File: src/rtl/uart_tx_pkg.sv
// Shared definitions for the parameterised UART transmitter.
package uart_tx_pkg;

  typedef enum logic [2:0] {
    IDLE,
    START,
    DATA,
    PARITY,
    STOP1,
    STOP2
  } state_t;

  // Wide enough to index up to 9 data bits
  localparam int BIT_CNT_W = 4;

endpackage

File: src/rtl/uart_tx_fifo.sv
// Transmit holding FIFO: power-of-two depth, show-ahead read so a pop and
// its data are available on the same edge.
module uart_tx_fifo #(
  parameter int WIDTH = 8,
  parameter int DEPTH = 4
) (
  input  logic                     clk,
  input  logic                     rst,
  input  logic                     push,
  input  logic [WIDTH-1:0]         push_data,
  input  logic                     pop,
  output logic [WIDTH-1:0]         pop_data,
  output logic [$clog2(DEPTH):0]   count
);

  localparam int AW = $clog2(DEPTH);
  localparam logic [AW:0] FULL_CNT = (AW+1)'(DEPTH);

  logic [WIDTH-1:0] mem [DEPTH];
  logic [AW-1:0]    wr_ptr_reg;
  logic [AW-1:0]    rd_ptr_reg;
  logic [AW:0]      count_reg;
  logic             do_push;
  logic             do_pop;

  // Fullness is judged on the registered count, so a pop cannot make room
  // for a push on the same edge.
  assign do_push  = push && (count_reg != FULL_CNT);
  assign do_pop   = pop && (count_reg != '0);
  assign pop_data = mem[rd_ptr_reg];
  assign count    = count_reg;

  always_ff @(posedge clk) begin
    if (do_push) begin
      mem[wr_ptr_reg] <= push_data;
    end
  end

  always_ff @(posedge clk) begin
    if (rst) begin
      wr_ptr_reg <= '0;
      rd_ptr_reg <= '0;
      count_reg  <= '0;
    end else begin
      if (do_push) wr_ptr_reg <= wr_ptr_reg + AW'(1);
      if (do_pop)  rd_ptr_reg <= rd_ptr_reg + AW'(1);
      case ({do_push, do_pop})
        2'b10:   count_reg <= count_reg + (AW+1)'(1);
        2'b01:   count_reg <= count_reg - (AW+1)'(1);
        default: count_reg <= count_reg;
      endcase
    end
  end

endmodule

File: src/rtl/uart_tx_param.sv
// UART transmitter with configurable data width, parity, stop bits and baud
// divisor; frames are fed from a small holding FIFO.
module uart_tx_param
  import uart_tx_pkg::*;
#(
  parameter int DWIDTH     = 8,
  parameter int FIFO_DEPTH = 4,
  parameter int DIVW       = 16
) (
  input  logic                          clk,
  input  logic                          rst,
  input  logic [DWIDTH-1:0]             p_data,
  input  logic                          data_valid,
  output logic                          data_ready,
  input  logic                          parity_en,
  input  logic                          parity_type,
  input  logic                          stop2,
  input  logic [DIVW-1:0]               baud_div,
  output logic                          s_data,
  output logic                          busy,
  output logic [$clog2(FIFO_DEPTH):0]   fifo_count
);

  localparam int CW = $clog2(FIFO_DEPTH) + 1;
  localparam logic [CW-1:0]        FULL_CNT = CW'(FIFO_DEPTH);
  localparam logic [BIT_CNT_W-1:0] LAST_BIT = BIT_CNT_W'(DWIDTH - 1);

  state_t                state_reg;
  logic [DIVW-1:0]       baud_cnt_reg;
  logic [DIVW-1:0]       div_reg;
  logic [BIT_CNT_W-1:0]  bit_cnt_reg;
  logic [DWIDTH-1:0]     shift_reg;
  logic [DWIDTH-1:0]     fifo_data;
  logic                  parity_en_reg;
  logic                  parity_bit_reg;
  logic                  stop2_reg;
  logic                  s_data_reg;
  logic                  busy_reg;
  logic                  push;
  logic                  pop;
  logic                  bit_done;
  logic                  frame_end;
  logic                  line_bit;

  assign data_ready = (fifo_count != FULL_CNT);
  assign push       = data_valid && data_ready;
  assign bit_done   = (baud_cnt_reg == '0);
  assign frame_end  = bit_done &&
                      (((state_reg == STOP1) && !stop2_reg) || (state_reg == STOP2));
  // Pop either from idle or on the last stop edge so frames chain without a gap
  assign pop        = (fifo_count != '0) && ((state_reg == IDLE) || frame_end);
  assign s_data     = s_data_reg;
  assign busy       = busy_reg;

  uart_tx_fifo #(
    .WIDTH (DWIDTH),
    .DEPTH (FIFO_DEPTH)
  ) u_fifo (
    .clk       (clk),
    .rst       (rst),
    .push      (push),
    .push_data (p_data),
    .pop       (pop),
    .pop_data  (fifo_data),
    .count     (fifo_count)
  );

  always_comb begin
    line_bit = 1'b1;
    case (state_reg)
      START:   line_bit = 1'b0;
      DATA:    line_bit = shift_reg[0];
      PARITY:  line_bit = parity_bit_reg;
      default: line_bit = 1'b1;
    endcase
  end

  always_ff @(posedge clk) begin
    if (rst) begin
      state_reg      <= IDLE;
      baud_cnt_reg   <= '0;
      div_reg        <= '0;
      bit_cnt_reg    <= '0;
      shift_reg      <= '0;
      parity_en_reg  <= 1'b0;
      parity_bit_reg <= 1'b0;
      stop2_reg      <= 1'b0;
      s_data_reg     <= 1'b1;
      busy_reg       <= 1'b0;
    end else begin
      s_data_reg <= line_bit;
      busy_reg   <= (state_reg != IDLE) || (fifo_count != '0);
      if (pop) begin
        // Snapshot word and configuration; they stay fixed for the whole frame
        shift_reg      <= fifo_data;
        parity_en_reg  <= parity_en;
        parity_bit_reg <= (^fifo_data) ^ parity_type;
        stop2_reg      <= stop2;
        div_reg        <= baud_div;
        baud_cnt_reg   <= baud_div;
        bit_cnt_reg    <= '0;
        state_reg      <= START;
      end else if (frame_end) begin
        state_reg <= IDLE;
      end else if (state_reg != IDLE) begin
        if (!bit_done) begin
          baud_cnt_reg <= baud_cnt_reg - DIVW'(1);
        end else begin
          baud_cnt_reg <= div_reg;
          case (state_reg)
            START:  state_reg <= DATA;
            DATA: begin
              if (bit_cnt_reg == LAST_BIT) begin
                state_reg <= parity_en_reg ? PARITY : STOP1;
              end else begin
                shift_reg   <= shift_reg >> 1;
                bit_cnt_reg <= bit_cnt_reg + BIT_CNT_W'(1);
              end
            end
            PARITY: state_reg <= STOP1;
            STOP1:  state_reg <= STOP2;
            default: state_reg <= state_reg;
          endcase
        end
      end
    end
  end

endmodule

File: config.mk
export PLATFORM = asap7
export DESIGN_NAME = uart_tx_param
export DESIGN_NICKNAME = d
export VERILOG_FILES = /design/src/rtl/uart_tx_pkg.sv /design/src/rtl/uart_tx_fifo.sv /design/src/rtl/uart_tx_param.sv
export SDC_FILE = /design/constraint.sdc
export NUM_CORES = 1
export LEC_CHECK = 0
export BUFFER_PORTS_ARGS = -buffer_cell BUFx2_ASAP7_75t_R
export CAP_MARGIN = 20
export CORE_MARGIN = 3
export CORE_UTILIZATION = 61
export CORNER = TC
export DETAILED_ROUTE_END_ITERATION = 16
export PLACE_DENSITY_LB_ADDON = 0.2
export REMOVE_ABC_BUFFERS = 1
export SKIP_LAST_GASP = 1
export SYNTH_ARGS = -nofsm -noshare
export SYNTH_HDL_FRONTEND = slang
export SYNTH_HIERARCHICAL = 1
export SYNTH_MINIMUM_KEEP_SIZE = 0
export SYNTH_SLANG_ARGS = --single-unit
File: constraint.sdc
# times in ps, capacitances in fF
create_clock -name clk -period 475 [get_ports clk]
set_clock_uncertainty 15 [all_clocks]
set_input_delay 47.5 -clock clk [delete_from_list [all_inputs] [get_ports clk]]
set_output_delay 47.5 -clock clk [all_outputs]
set_load 1 [all_outputs]
==> impl_metrics.env, run 1 <==
export IMPL_count_of_maximum_capacitance_violations=0
export IMPL_totalNegativeSetupSlack_ps=0
export IMPL_dr_pass1_iters=4
export IMPL_wire_per_inst_microns=1.967
export IMPL_worstPathRequired_ps=514
export IMPL_routedLengthm2_microns=512
export IMPL_buffer_ports_inserted=35
export IMPL_dieWidth_microns=16.77
export IMPL_setup_viol=0
export IMPL_cts_max_level=3
export IMPL_clockBufferDepth=2
export IMPL_largest_reg_flops=32
export IMPL_cts_root_buf="BUFx4_ASAP7_75t_R"
export IMPL_rsz_0062_raised_after_global_routing="no"
export IMPL_share_of_the_synthesized_area_in_the_top_cell_type_pct=38.35
export IMPL_ys_ff_latch=93
export IMPL_sequential_cell_area_fraction_in_the_yosys_report_pct=38.35
export IMPL_critPathArrivalTime_ps=432
export IMPL_hold_path_class="in -> reg"
export IMPL_pwr_density_cell_nw_per_um2=11520
export IMPL_postSynth_topFlopCell="DFFHQNx1_ASAP7_75t_R"
export IMPL_final_min_clock_period_ps=392.5
export IMPL_drt_first_iter_violations=162
export IMPL_slew_viols_final=0
export IMPL_ys_top_cells_by_area="DFFHQNx1_ASAP7_75t_R 38%, OA211x2_ASAP7_75t_R 6.6%, NAND2x1_ASAP7_75t_R 5.9%"
export IMPL_worstPathMaxFanout=10
export IMPL_globalRouteOverflowTotal=0
export IMPL_worstSetupEndpointType="register"
export IMPL_first_pass_grt_wire_length_microns=2095
export IMPL_path_class="reg -> reg"
export IMPL_slew_headroom_pct=52.08
export IMPL_start_kind="register"
export IMPL_maximum_number_of_pins_on_one_net_before_global_route_repair=34
export IMPL_grt_usage_pct=5.570
export IMPL_post_route_cell_area_sq_um=76.82
export IMPL_detailed_place_hpwl_microns=964
export IMPL_floorplan_die_height_microns=16.77
export IMPL_num_nets_final=620
export IMPL_p_leak_nw=64.18
export IMPL_synthesized_area_sq_um=70.71
export IMPL_initial_utilization_pct=64.46
export IMPL_detailroute_via_count=4933
export IMPL_ys_types=38
export IMPL_worstMarginPinSlew_ps=153.3
export IMPL_placement_cell_area_sq_um=72.91
export IMPL_area_leader_netlist="DFFHQNx1_ASAP7_75t_R"
export IMPL_post_route_cells_drive_above_1_share_pct=34.12
export IMPL_hold_viol=0
export IMPL_max_freq_mhz=2548
export IMPL_detailroute_wirelength_m4_microns=109
export IMPL_wire_length_on_m3_microns=637
export IMPL_first_global_vias=4547
export IMPL_drc=0
export IMPL_clock_sinks=93
export IMPL_floorplan_core_area_sq_um=109.7
export IMPL_tritoncts="built"
export IMPL_synthToLayoutAreaGrowth_pct=8.639
export IMPL_clkLatencyLatePin_ps=67
export IMPL_yosys_warnings=33
export IMPL_synthCells=549
export IMPL_fp_dieArea_sq_um=281.1
export IMPL_power_ir_vdd_worst_mv=5.489
export IMPL_run_status="finished, final reports clean"
export IMPL_diodes=0
export IMPL_total_clock_buffers_created_by_cts=9
export IMPL_route_antenna_remaining_nets=0
export IMPL_rows=38
export IMPL_syn_avg_cell_area_sq_um=0.1288
export IMPL_final_common_cell="DFFHQNx1_ASAP7_75t_R"
export IMPL_cts_clk_slew_worst_paths_ps=31
export IMPL_top_library_cells_by_usage_in_the_layout_fill_and_taps_aside="93 x DFFHQNx1_ASAP7_75t_R, 61 x INVx1_ASAP7_75t_R, 56 x BUFx2_ASAP7_75t_R"
export IMPL_finalWeightedCongestion=0.5248
export IMPL_io_pins=36
export IMPL_totalWireLength_microns=1320
export IMPL_postSynth_asyncResetShare_pct=0
export IMPL_timing_final_crit_share_pct=82.63
export IMPL_via_per_inst=7.352
export IMPL_cts_resized=0
Yosys cell counts (all sizes together) (3+ instances only):
master  number
NAND2       52
AND3        40
INV         64
BUF         32
OAI21        6
DFFHQN      93
XNOR2       13
AND2        14
XOR2         6
OR4          3
AO32        14
AO221        6
AOI21        8
NOR2        33
OA21        29
AND5         3
OR3         20
AND4         4
AO21        51
OA211       40
NOR3         3
per-layer routing:
metal,up-vias,share of wire [%],GRT usage (%)
M7,-,0,0
M6,0,0,0
M5,0,4.6,2.521
M4,33,8.3,1.614
M3,265,48,10.99
M2,2644,39,11.96
M1,1991,-,-
area by class of cell:
type / count / area [sq um]
Clock buffer: 12 / 1.997
Clock inverter: 4 / 0.3791
Fill cell: 556 / 32.88
Inverter: 64 / 2.858
Multi-Input combinational cell: 360 / 37.59
Sequential cell: 93 / 27.12
Tap cell: 76 / 2.216
Timing Repair Buffer: 62 / 4.666
worst paths after layout:
path / start / endpoint / slack, ps / cells past startpoint
worst max-delay path: baud_cnt_reg[0] / u_fifo/rd_ptr_reg[1] / 82 / 9
worst min-delay path: rst / baud_cnt_reg[2] / 5 / 2
worst max register to register: baud_cnt_reg[0] / u_fifo/rd_ptr_reg[1] / 82 / 9
worst min register to register: bit_cnt_reg[3] / bit_cnt_reg[3] / 51 / 2
worst max-delay path: stages, from the launching register on:
cell and delay, ps:
DFFHQNx1_ASAP7_75t_R 76, AND4x1_ASAP7_75t_R 64, AND2x4_ASAP7_75t_R 35, AO33x2_ASAP7_75t_R 39
NAND2x2_ASAP7_75t_R 12, INVx2_ASAP7_75t_R 18, INVx1_ASAP7_75t_R 21, OR3x1_ASAP7_75t_R 40
XOR2x2_ASAP7_75t_R 38, AND2x4_ASAP7_75t_R 18
what timing repair did:
action | 4_1_cts | 5_1_grt
hold endpoints to repair | 40 | 0
setup buffers | 0 | 0
hold buffers | 21 | 0
kinds of logic (layout without fill, tap and decap cells):
group                     Yosys count  after routing  share of synthesized area, %
and+or+nand+nor                   175            175                         22.85
AOI/OAI and AO/OA                 166            166                         26.00
buffers and inverters              96            142                         8.495
DFF                                93             93                         38.35
xor gates and xnor gates           19             19                         4.309
power by group:
group	switching [W]	internal (W)
combinational	0.000156	0.000185
clock	0.0000858	0.0000897
sequential	0.0000451	0.000324
total	0.000286	0.000599
per-stage QoR:
| stage | worst slack, ps | total power [W] | instances | hold WS [ps] | util [%] |
|---|---|---|---|---|---|
| 2_1_floorplan | -26.16 | 0.0006723 | 517 | 27.21 | - |
| 3_3_place_gp | 86.81 | 0.0007102 | 634 | 49.00 | 66.47 |
| 3_5_place_dp | 84.67 | 0.0007147 | 634 | 51.18 | 66.47 |
| 4_1_cts | 84.41 | 0.0008854 | 671 | 1.994 | 70.03 |
| 5_1_grt | 73.53 | 0.0009136 | 671 | 1.109 | 70.03 |
| 6_report | 82.49 | 0.0008853 | 671 | 5.138 | 70.03 |
(Power assumes the default switching activity.)
==> inputs of run 2 (changes only) <==
clock period = 390 ps   (was 475 ps; I/O delays follow)
==> impl_metrics.env, run 2 (same netlist as run 1, synthesis figures left out) <==
export IMPL_pwr_density_cell_nw_per_um2=13400
export IMPL_grt_usage_pct=5.752
export IMPL_cts_hold_buf=30
export IMPL_clock_sinks=93
export IMPL_rsz_0062_raised_after_global_routing="no"
export IMPL_floorplan_die_height_microns=16.77
export IMPL_critical_path_max_stage_delay_ps=68
export IMPL_slew_headroom_pct=64.28
export IMPL_max_freq_mhz=2724
export IMPL_total_clock_buffers_created_by_cts=9
export IMPL_cts_max_level=3
export IMPL_worstMarginPinSlew_ps=114.3
export IMPL_drc=0
export IMPL_pwr_share_comb_pct=42.1
export IMPL_critPathArrivalTime_ps=414
export IMPL_cts_clk_slew_worst_paths_ps=27
export IMPL_maximum_number_of_pins_on_one_net_before_global_route_repair=41
export IMPL_buffer_ports_inserted=35
export IMPL_floorplan_core_area_sq_um=109.7
export IMPL_pwr_share_seq_pct=42.3
export IMPL_worstSetupEndpointType="register"
export IMPL_largest_reg_flops=32
export IMPL_top_library_cells_by_usage_in_the_layout_fill_and_taps_aside="93 x DFFHQNx1_ASAP7_75t_R, 69 x BUFx2_ASAP7_75t_R, 61 x INVx1_ASAP7_75t_R"
export IMPL_power_ir_vdd_worst_mv=8.257
export IMPL_critical_path_top_delay_family="compound AO/OA/AOI/OAI gates"
export IMPL_rows=38
export IMPL_route_antenna_remaining_nets=0
export IMPL_path_class="reg -> reg"
export IMPL_multi_input_logic_area_sq_um=37.59
export IMPL_p_switching_w=0.0003425
export IMPL_global_route_usage_m3_pct=12.03
export IMPL_start_kind="register"
export IMPL_cts_resized=0
export IMPL_final_common_cell="DFFHQNx1_ASAP7_75t_R"
export IMPL_grt_m2_usage_pct=11.96
export IMPL_timing_final_crit_share_pct=94.12
export IMPL_run_status="finished, final reports clean"
export IMPL_power_internal_w=0.0007031
export IMPL_dr_pass1_iters=4
export IMPL_worstPathMaxFanout=33
export IMPL_initial_utilization_pct=64.46
export IMPL_fp_dieArea_sq_um=281.1
export IMPL_final_min_clock_period_ps=367.1
export IMPL_via_per_inst=7.288
export IMPL_totalWireLength_microns=1350
export IMPL_critPathBufInv=1
export IMPL_wire_per_inst_microns=1.942
export IMPL_final_setup_worst_slack_ps=22.92
export IMPL_io_pins=36
export IMPL_clkLatencyLatePin_ps=66
export IMPL_dieWidth_microns=16.77
export IMPL_setup_viol=0
export IMPL_sequential_cell_area_sq_um=27.12
export IMPL_tritoncts="built"
export IMPL_p_leak_nw=65.68
export IMPL_dp_cells=647
export IMPL_finalWeightedCongestion=0.5528
export IMPL_grt_busiest_layer="M3"
export IMPL_num_nets_final=644
export IMPL_synthToLayoutAreaGrowth_pct=10.39
export IMPL_worstPathRequired_ps=437
export IMPL_diodes=0
export IMPL_cp_slowest_cell="DFFHQNx1_ASAP7_75t_R"
export IMPL_fill_cells=565
export IMPL_detailed_place_hpwl_microns=981.9
export IMPL_post_route_cells_drive_above_1_share_pct=36.67
export IMPL_crit_path_cell_trace="AND5x1 > AND2x4 > AO33x2 > NAND2x2 > BUFx3 > OA211x2 > OA21x2"
export IMPL_slew_viols_final=0
export IMPL_use_m4_pct=2.139
export IMPL_globalRouteOverflowTotal=0
export IMPL_post_cts_setup_buffers=0
export IMPL_first_pass_grt_wire_length_microns=2186
export IMPL_hold_viol=0
export IMPL_cts_root_buf="BUFx4_ASAP7_75t_R"
export IMPL_final_cells=695
export IMPL_clockPowerShare_pct=15.5
export IMPL_drt_first_iter_violations=163
export IMPL_hold_path_class="in -> reg"
export IMPL_first_global_vias=4645
export IMPL_count_of_maximum_capacitance_violations=0
export IMPL_netSwitchingFraction_pct=32.75
export IMPL_place_ws_ps=31.24
export IMPL_detailroute_via_count=5065
export IMPL_clockBufferDepth=2
==> run 2: final timing paths <==
check	startpoint	to	slack (ps)	depth (start not counted)
max reg2reg	baud_cnt_reg[12]	shift_reg[0]	23	7
min reg2reg	bit_cnt_reg[3]	bit_cnt_reg[3]	50	2
max	baud_cnt_reg[12]	shift_reg[0]	23	7
min	baud_div[9]	baud_cnt_reg[9]	4	4
==> run 2: cell type report <==
class / instances / area share (%)
multi-input combinational: 360 / 48.15
timing repair buffer: 86 / 8.461
tap: 76 / 2.839
sequential: 93 / 34.74
clock inverter: 2 / 0.2241
inverter: 64 / 3.661
clock buffer: 14 / 1.924
==> run 2: routing by layer <==
metal	share of wire [%]	routed length (microns)
M2	37	497
M4	9.0	122
M5	3.3	44
M7	0	0
M6	0	0
M3	51	686
==> run 2: tightest hold or removal path, stage by stage <==
cell and delay, ps:
BUFx2_ASAP7_75t_R 15, BUFx2_ASAP7_75t_R 19, OAI21x1_ASAP7_75t_R 13, AOI221x1_ASAP7_75t_R 13
==> run 2: power by group through the flow <==
stage          Clock, W  Combinational, W  Sequential, W
5_1_grt        0.000173          0.000460       0.000446
3_3_place_gp          0          0.000427       0.000454
6_report       0.000162          0.000441       0.000443
4_1_cts        0.000164          0.000438       0.000442
2_1_floorplan         0          0.000363       0.000456
3_5_place_dp          0          0.000431       0.000455
==> run 2: through the flow <==
| step | power [W] | instance area [sq um] | util (%) | hold WS, ps | setup TNS [ps] |
|---|---|---|---|---|---|
| floorplan | 0.0008188 | 67.56 | - | 18.71 | -1306 |
| global placement | 0.0008802 | 74.05 | 67.50 | 48.69 | 0 |
| detailed placement | 0.0008861 | 74.05 | 67.50 | 49.07 | 0 |
| CTS | 0.001044 | 77.92 | 71.03 | 0.02254 | 0 |
| global route | 0.001079 | 78.06 | 71.16 | 0.5710 | 0 |
| finish | 0.001046 | 78.06 | 71.16 | 4.024 | 0 |
==> inputs of run 3 (changes only) <==
SYNTH_HIERARCHICAL = default   (was 1)
SYNTH_MINIMUM_KEEP_SIZE = default   (was 0)
==> impl_metrics.env, run 3 <==
export IMPL_run_status="finished, final reports clean"
export IMPL_clkLatencyLatePin_ps=66
export IMPL_timing_final_crit_share_pct=97.02
export IMPL_drt_first_iter_violations=162
export IMPL_clock_sinks=93
export IMPL_diodes=0
export IMPL_synthesized_area_sq_um=70.74
export IMPL_ys_top_cells_by_area="DFFHQNx1_ASAP7_75t_R 38%, AO21x1_ASAP7_75t_R 7.3%, NOR2x1_ASAP7_75t_R 6.2%"
export IMPL_worst_r2r_startpoint="baud_cnt_reg[4]"
export IMPL_io_pins=36
export IMPL_netSwitchingFraction_pct=36.19
export IMPL_pwr_density_cell_nw_per_um2=17620
export IMPL_synth_simple_area_share_pct=23.37
export IMPL_first_global_vias=4579
export IMPL_final_hold_worst_slack_ps=4.797
export IMPL_ys_ff_latch=93
export IMPL_grt_usage_pct=5.518
export IMPL_final_setup_worst_slack_ps=11.62
export IMPL_ys_top_cells_by_count="93 x DFFHQNx1_ASAP7_75t_R, 59 x AO21x1_ASAP7_75t_R, 50 x NOR2x1_ASAP7_75t_R"
export IMPL_pwr_share_comb_pct=50.6
export IMPL_top_library_cells_by_usage_in_the_layout_fill_and_taps_aside="93 x DFFHQNx1_ASAP7_75t_R, 81 x BUFx2_ASAP7_75t_R, 59 x AO21x1_ASAP7_75t_R"
export IMPL_drc=0
export IMPL_maximum_number_of_pins_on_one_net_before_global_route_repair=24
export IMPL_final_min_clock_period_ps=378.4
export IMPL_cts_clk_slew_worst_paths_ps=30
export IMPL_finalWeightedCongestion=0.5405
export IMPL_setup_viol=0
export IMPL_fill_cells=521
export IMPL_postSynth_topFlopCell="DFFHQNx1_ASAP7_75t_R"
export IMPL_worstSetupEndpointType="register"
export IMPL_worstPathMaxFanout=18
export IMPL_synth_xor_area_share_pct=4.081
export IMPL_ys_types=35
export IMPL_hold_viol=0
export IMPL_critPathArrivalTime_ps=413
export IMPL_max_freq_mhz=2643
export IMPL_yosys_warnings=1
export IMPL_detailed_place_hpwl_microns=916.8
export IMPL_postSynth_asyncResetShare_pct=0
export IMPL_worstMarginPinSlew_ps=149.8
export IMPL_clockPowerShare_pct=12.8
export IMPL_cts_root_buf="BUFx4_ASAP7_75t_R"
export IMPL_compound_gate_portion_of_the_synthesized_area_pct=27.72
export IMPL_share_of_the_synthesized_area_in_the_top_cell_type_pct=38.33
export IMPL_syn_avg_cell_area_sq_um=0.1350
export IMPL_initial_utilization_pct=64.49
export IMPL_postLayoutCoreUtil_pct=72.41
export IMPL_slew_headroom_pct=53.19
export IMPL_pwr_share_seq_pct=36.7
export IMPL_start_kind="register"
export IMPL_hold_path_class="in -> reg"
export IMPL_cts_max_level=3
export IMPL_num_nets_final=629
export IMPL_via_per_inst=7.365
export IMPL_largest_reg_flops=32
export IMPL_dr_pass1_iters=4
export IMPL_first_pass_grt_wire_length_microns=2126
export IMPL_fp_dieArea_sq_um=281.2
export IMPL_count_of_maximum_capacitance_violations=0
export IMPL_globalRouteOverflowTotal=0
export IMPL_synthMostInstantiatedCell="DFFHQNx1_ASAP7_75t_R"
export IMPL_rsz_0062_raised_after_global_routing="no"
export IMPL_post_route_cell_area_sq_um=79.43
export IMPL_power_internal_w=0.0008933
export IMPL_detailroute_wirelength_m4_microns=149
export IMPL_clockBufferDepth=2
export IMPL_launch_point_of_the_critical_path="baud_cnt_reg[4]"
export IMPL_placement_cell_area_sq_um=74.26
export IMPL_total_clock_buffers_created_by_cts=9
export IMPL_sequential_cell_area_fraction_in_the_yosys_report_pct=38.33
export IMPL_p_switching_w=0.0005066
export IMPL_routedLengthm2_microns=509
export IMPL_final_common_cell="DFFHQNx1_ASAP7_75t_R"
export IMPL_adder_cell_area_share_of_the_yosys_netlist_pct=0
export IMPL_post_route_cells_drive_above_1_share_pct=39.07
export IMPL_synth_comb_area_leader="compound AO/OA/AOI/OAI gates"
export IMPL_hp_start="baud_div[1]"
export IMPL_wire_length_on_m3_microns=609
export IMPL_path_class="reg -> reg"
export IMPL_detailroute_via_count=5008
export IMPL_rows=38
export IMPL_dieWidth_microns=16.77
export IMPL_p_leak_nw=65.60
export IMPL_slew_viols_final=0
export IMPL_place_ws_ps=18.61
export IMPL_buffer_ports_inserted=35
export IMPL_synthCells=524
export IMPL_floorplan_die_height_microns=16.77
export IMPL_area_leader_netlist="DFFHQNx1_ASAP7_75t_R"
export IMPL_wire_per_inst_microns=1.935
export IMPL_power_ir_vdd_worst_mv=9.349
export IMPL_route_antenna_remaining_nets=0
export IMPL_tritoncts="built"
export IMPL_post_layout_total_power_w=0.001400
export IMPL_floorplan_core_area_sq_um=109.7
export IMPL_worstPathRequired_ps=424
export IMPL_synthToLayoutAreaGrowth_pct=12.28
export IMPL_totalWireLength_microns=1316
run 3: cell types whose count changed after synthesis, moves of 11 or more:
| cell | before | now |
|---|---|---|
| AO32x1_ASAP7_75t_R | 14 | 3 |
| INVx1_ASAP7_75t_R | 61 | 37 |
| NAND2x1_ASAP7_75t_R | 48 | 34 |
| NOR2x1_ASAP7_75t_R | 33 | 50 |
| AO21x1_ASAP7_75t_R | 43 | 59 |
| AND3x1_ASAP7_75t_R | 40 | 21 |
run 3: worst max-delay path: stages (launching register included):
cell and delay, ps:
DFFHQNx1_ASAP7_75t_R 68, AND5x2_ASAP7_75t_R 60, AND5x2_ASAP7_75t_R 44, AO21x1_ASAP7_75t_R 37, BUFx3_ASAP7_75t_R 34, NAND2x2_ASAP7_75t_R 29, OA211x2_ASAP7_75t_R 54, AOI211x1_ASAP7_75t_R 17
run 3: layer usage:
metal  track usage (%)  share of wire, %
M4               2.083                11
M3               10.47                46
M6                   0                 0
M7                   0                 0
M2               12.59                39
M5               1.694               3.6
run 3: stage by stage:
stage,std cells,TNS (ps)
floorplan,489,-1400
CTS,679,0
detailed placement,619,0
finish,680,0
global route,680,0
global placement,619,0
run 3: path summary, 6_finish.rpt:
path                           end  slack, ps  cells past startpoint
setup / recovery  baud_cnt_reg[14]         12                      7
hold / removal          div_reg[1]          5                      3
setup reg to reg  baud_cnt_reg[14]         12                      7
hold reg to reg         div_reg[0]         42                      1
run 3: repair_timing:
action | CTS | global route
setup endpoints to repair | 0 | 3
hold endpoints to repair | 55 | 0
resized for setup | 0 | 0
hold buffers | 44 | 0
setup buffers | 0 | 1
run 3: cells by family after synthesis:
family / Yosys count
AO/OA/AOI/OAI: 170
XOR/XNOR: 18
buffers and inverters: 72
flip-flops: 93
AND/OR/NAND/NOR: 171
run 3: cell type report:
type / instances / area [sq um] / share of cell area [%]
Tap cell: 76 / 2.216 / 2.790
Sequential cell: 93 / 27.12 / 34.14
Inverter: 37 / 1.618 / 2.037
Clock inverter: 2 / 0.1458 / 0.1836
Multi-Input combinational cell: 359 / 39.03 / 49.14
Clock buffer: 14 / 1.735 / 2.184
Timing Repair Buffer: 99 / 7.567 / 9.526
run 3: power groups by stage:
stage / registers, W / logic, W / clock network, W
global route: 0.000519 / 0.000739 / 0.000186
global placement: 0.000525 / 0.000681 / 0
finish: 0.000513 / 0.000708 / 0.000179
floorplan: 0.000534 / 0.000577 / 0
detailed placement: 0.000527 / 0.000691 / 0
CTS: 0.000514 / 0.000704 / 0.000179
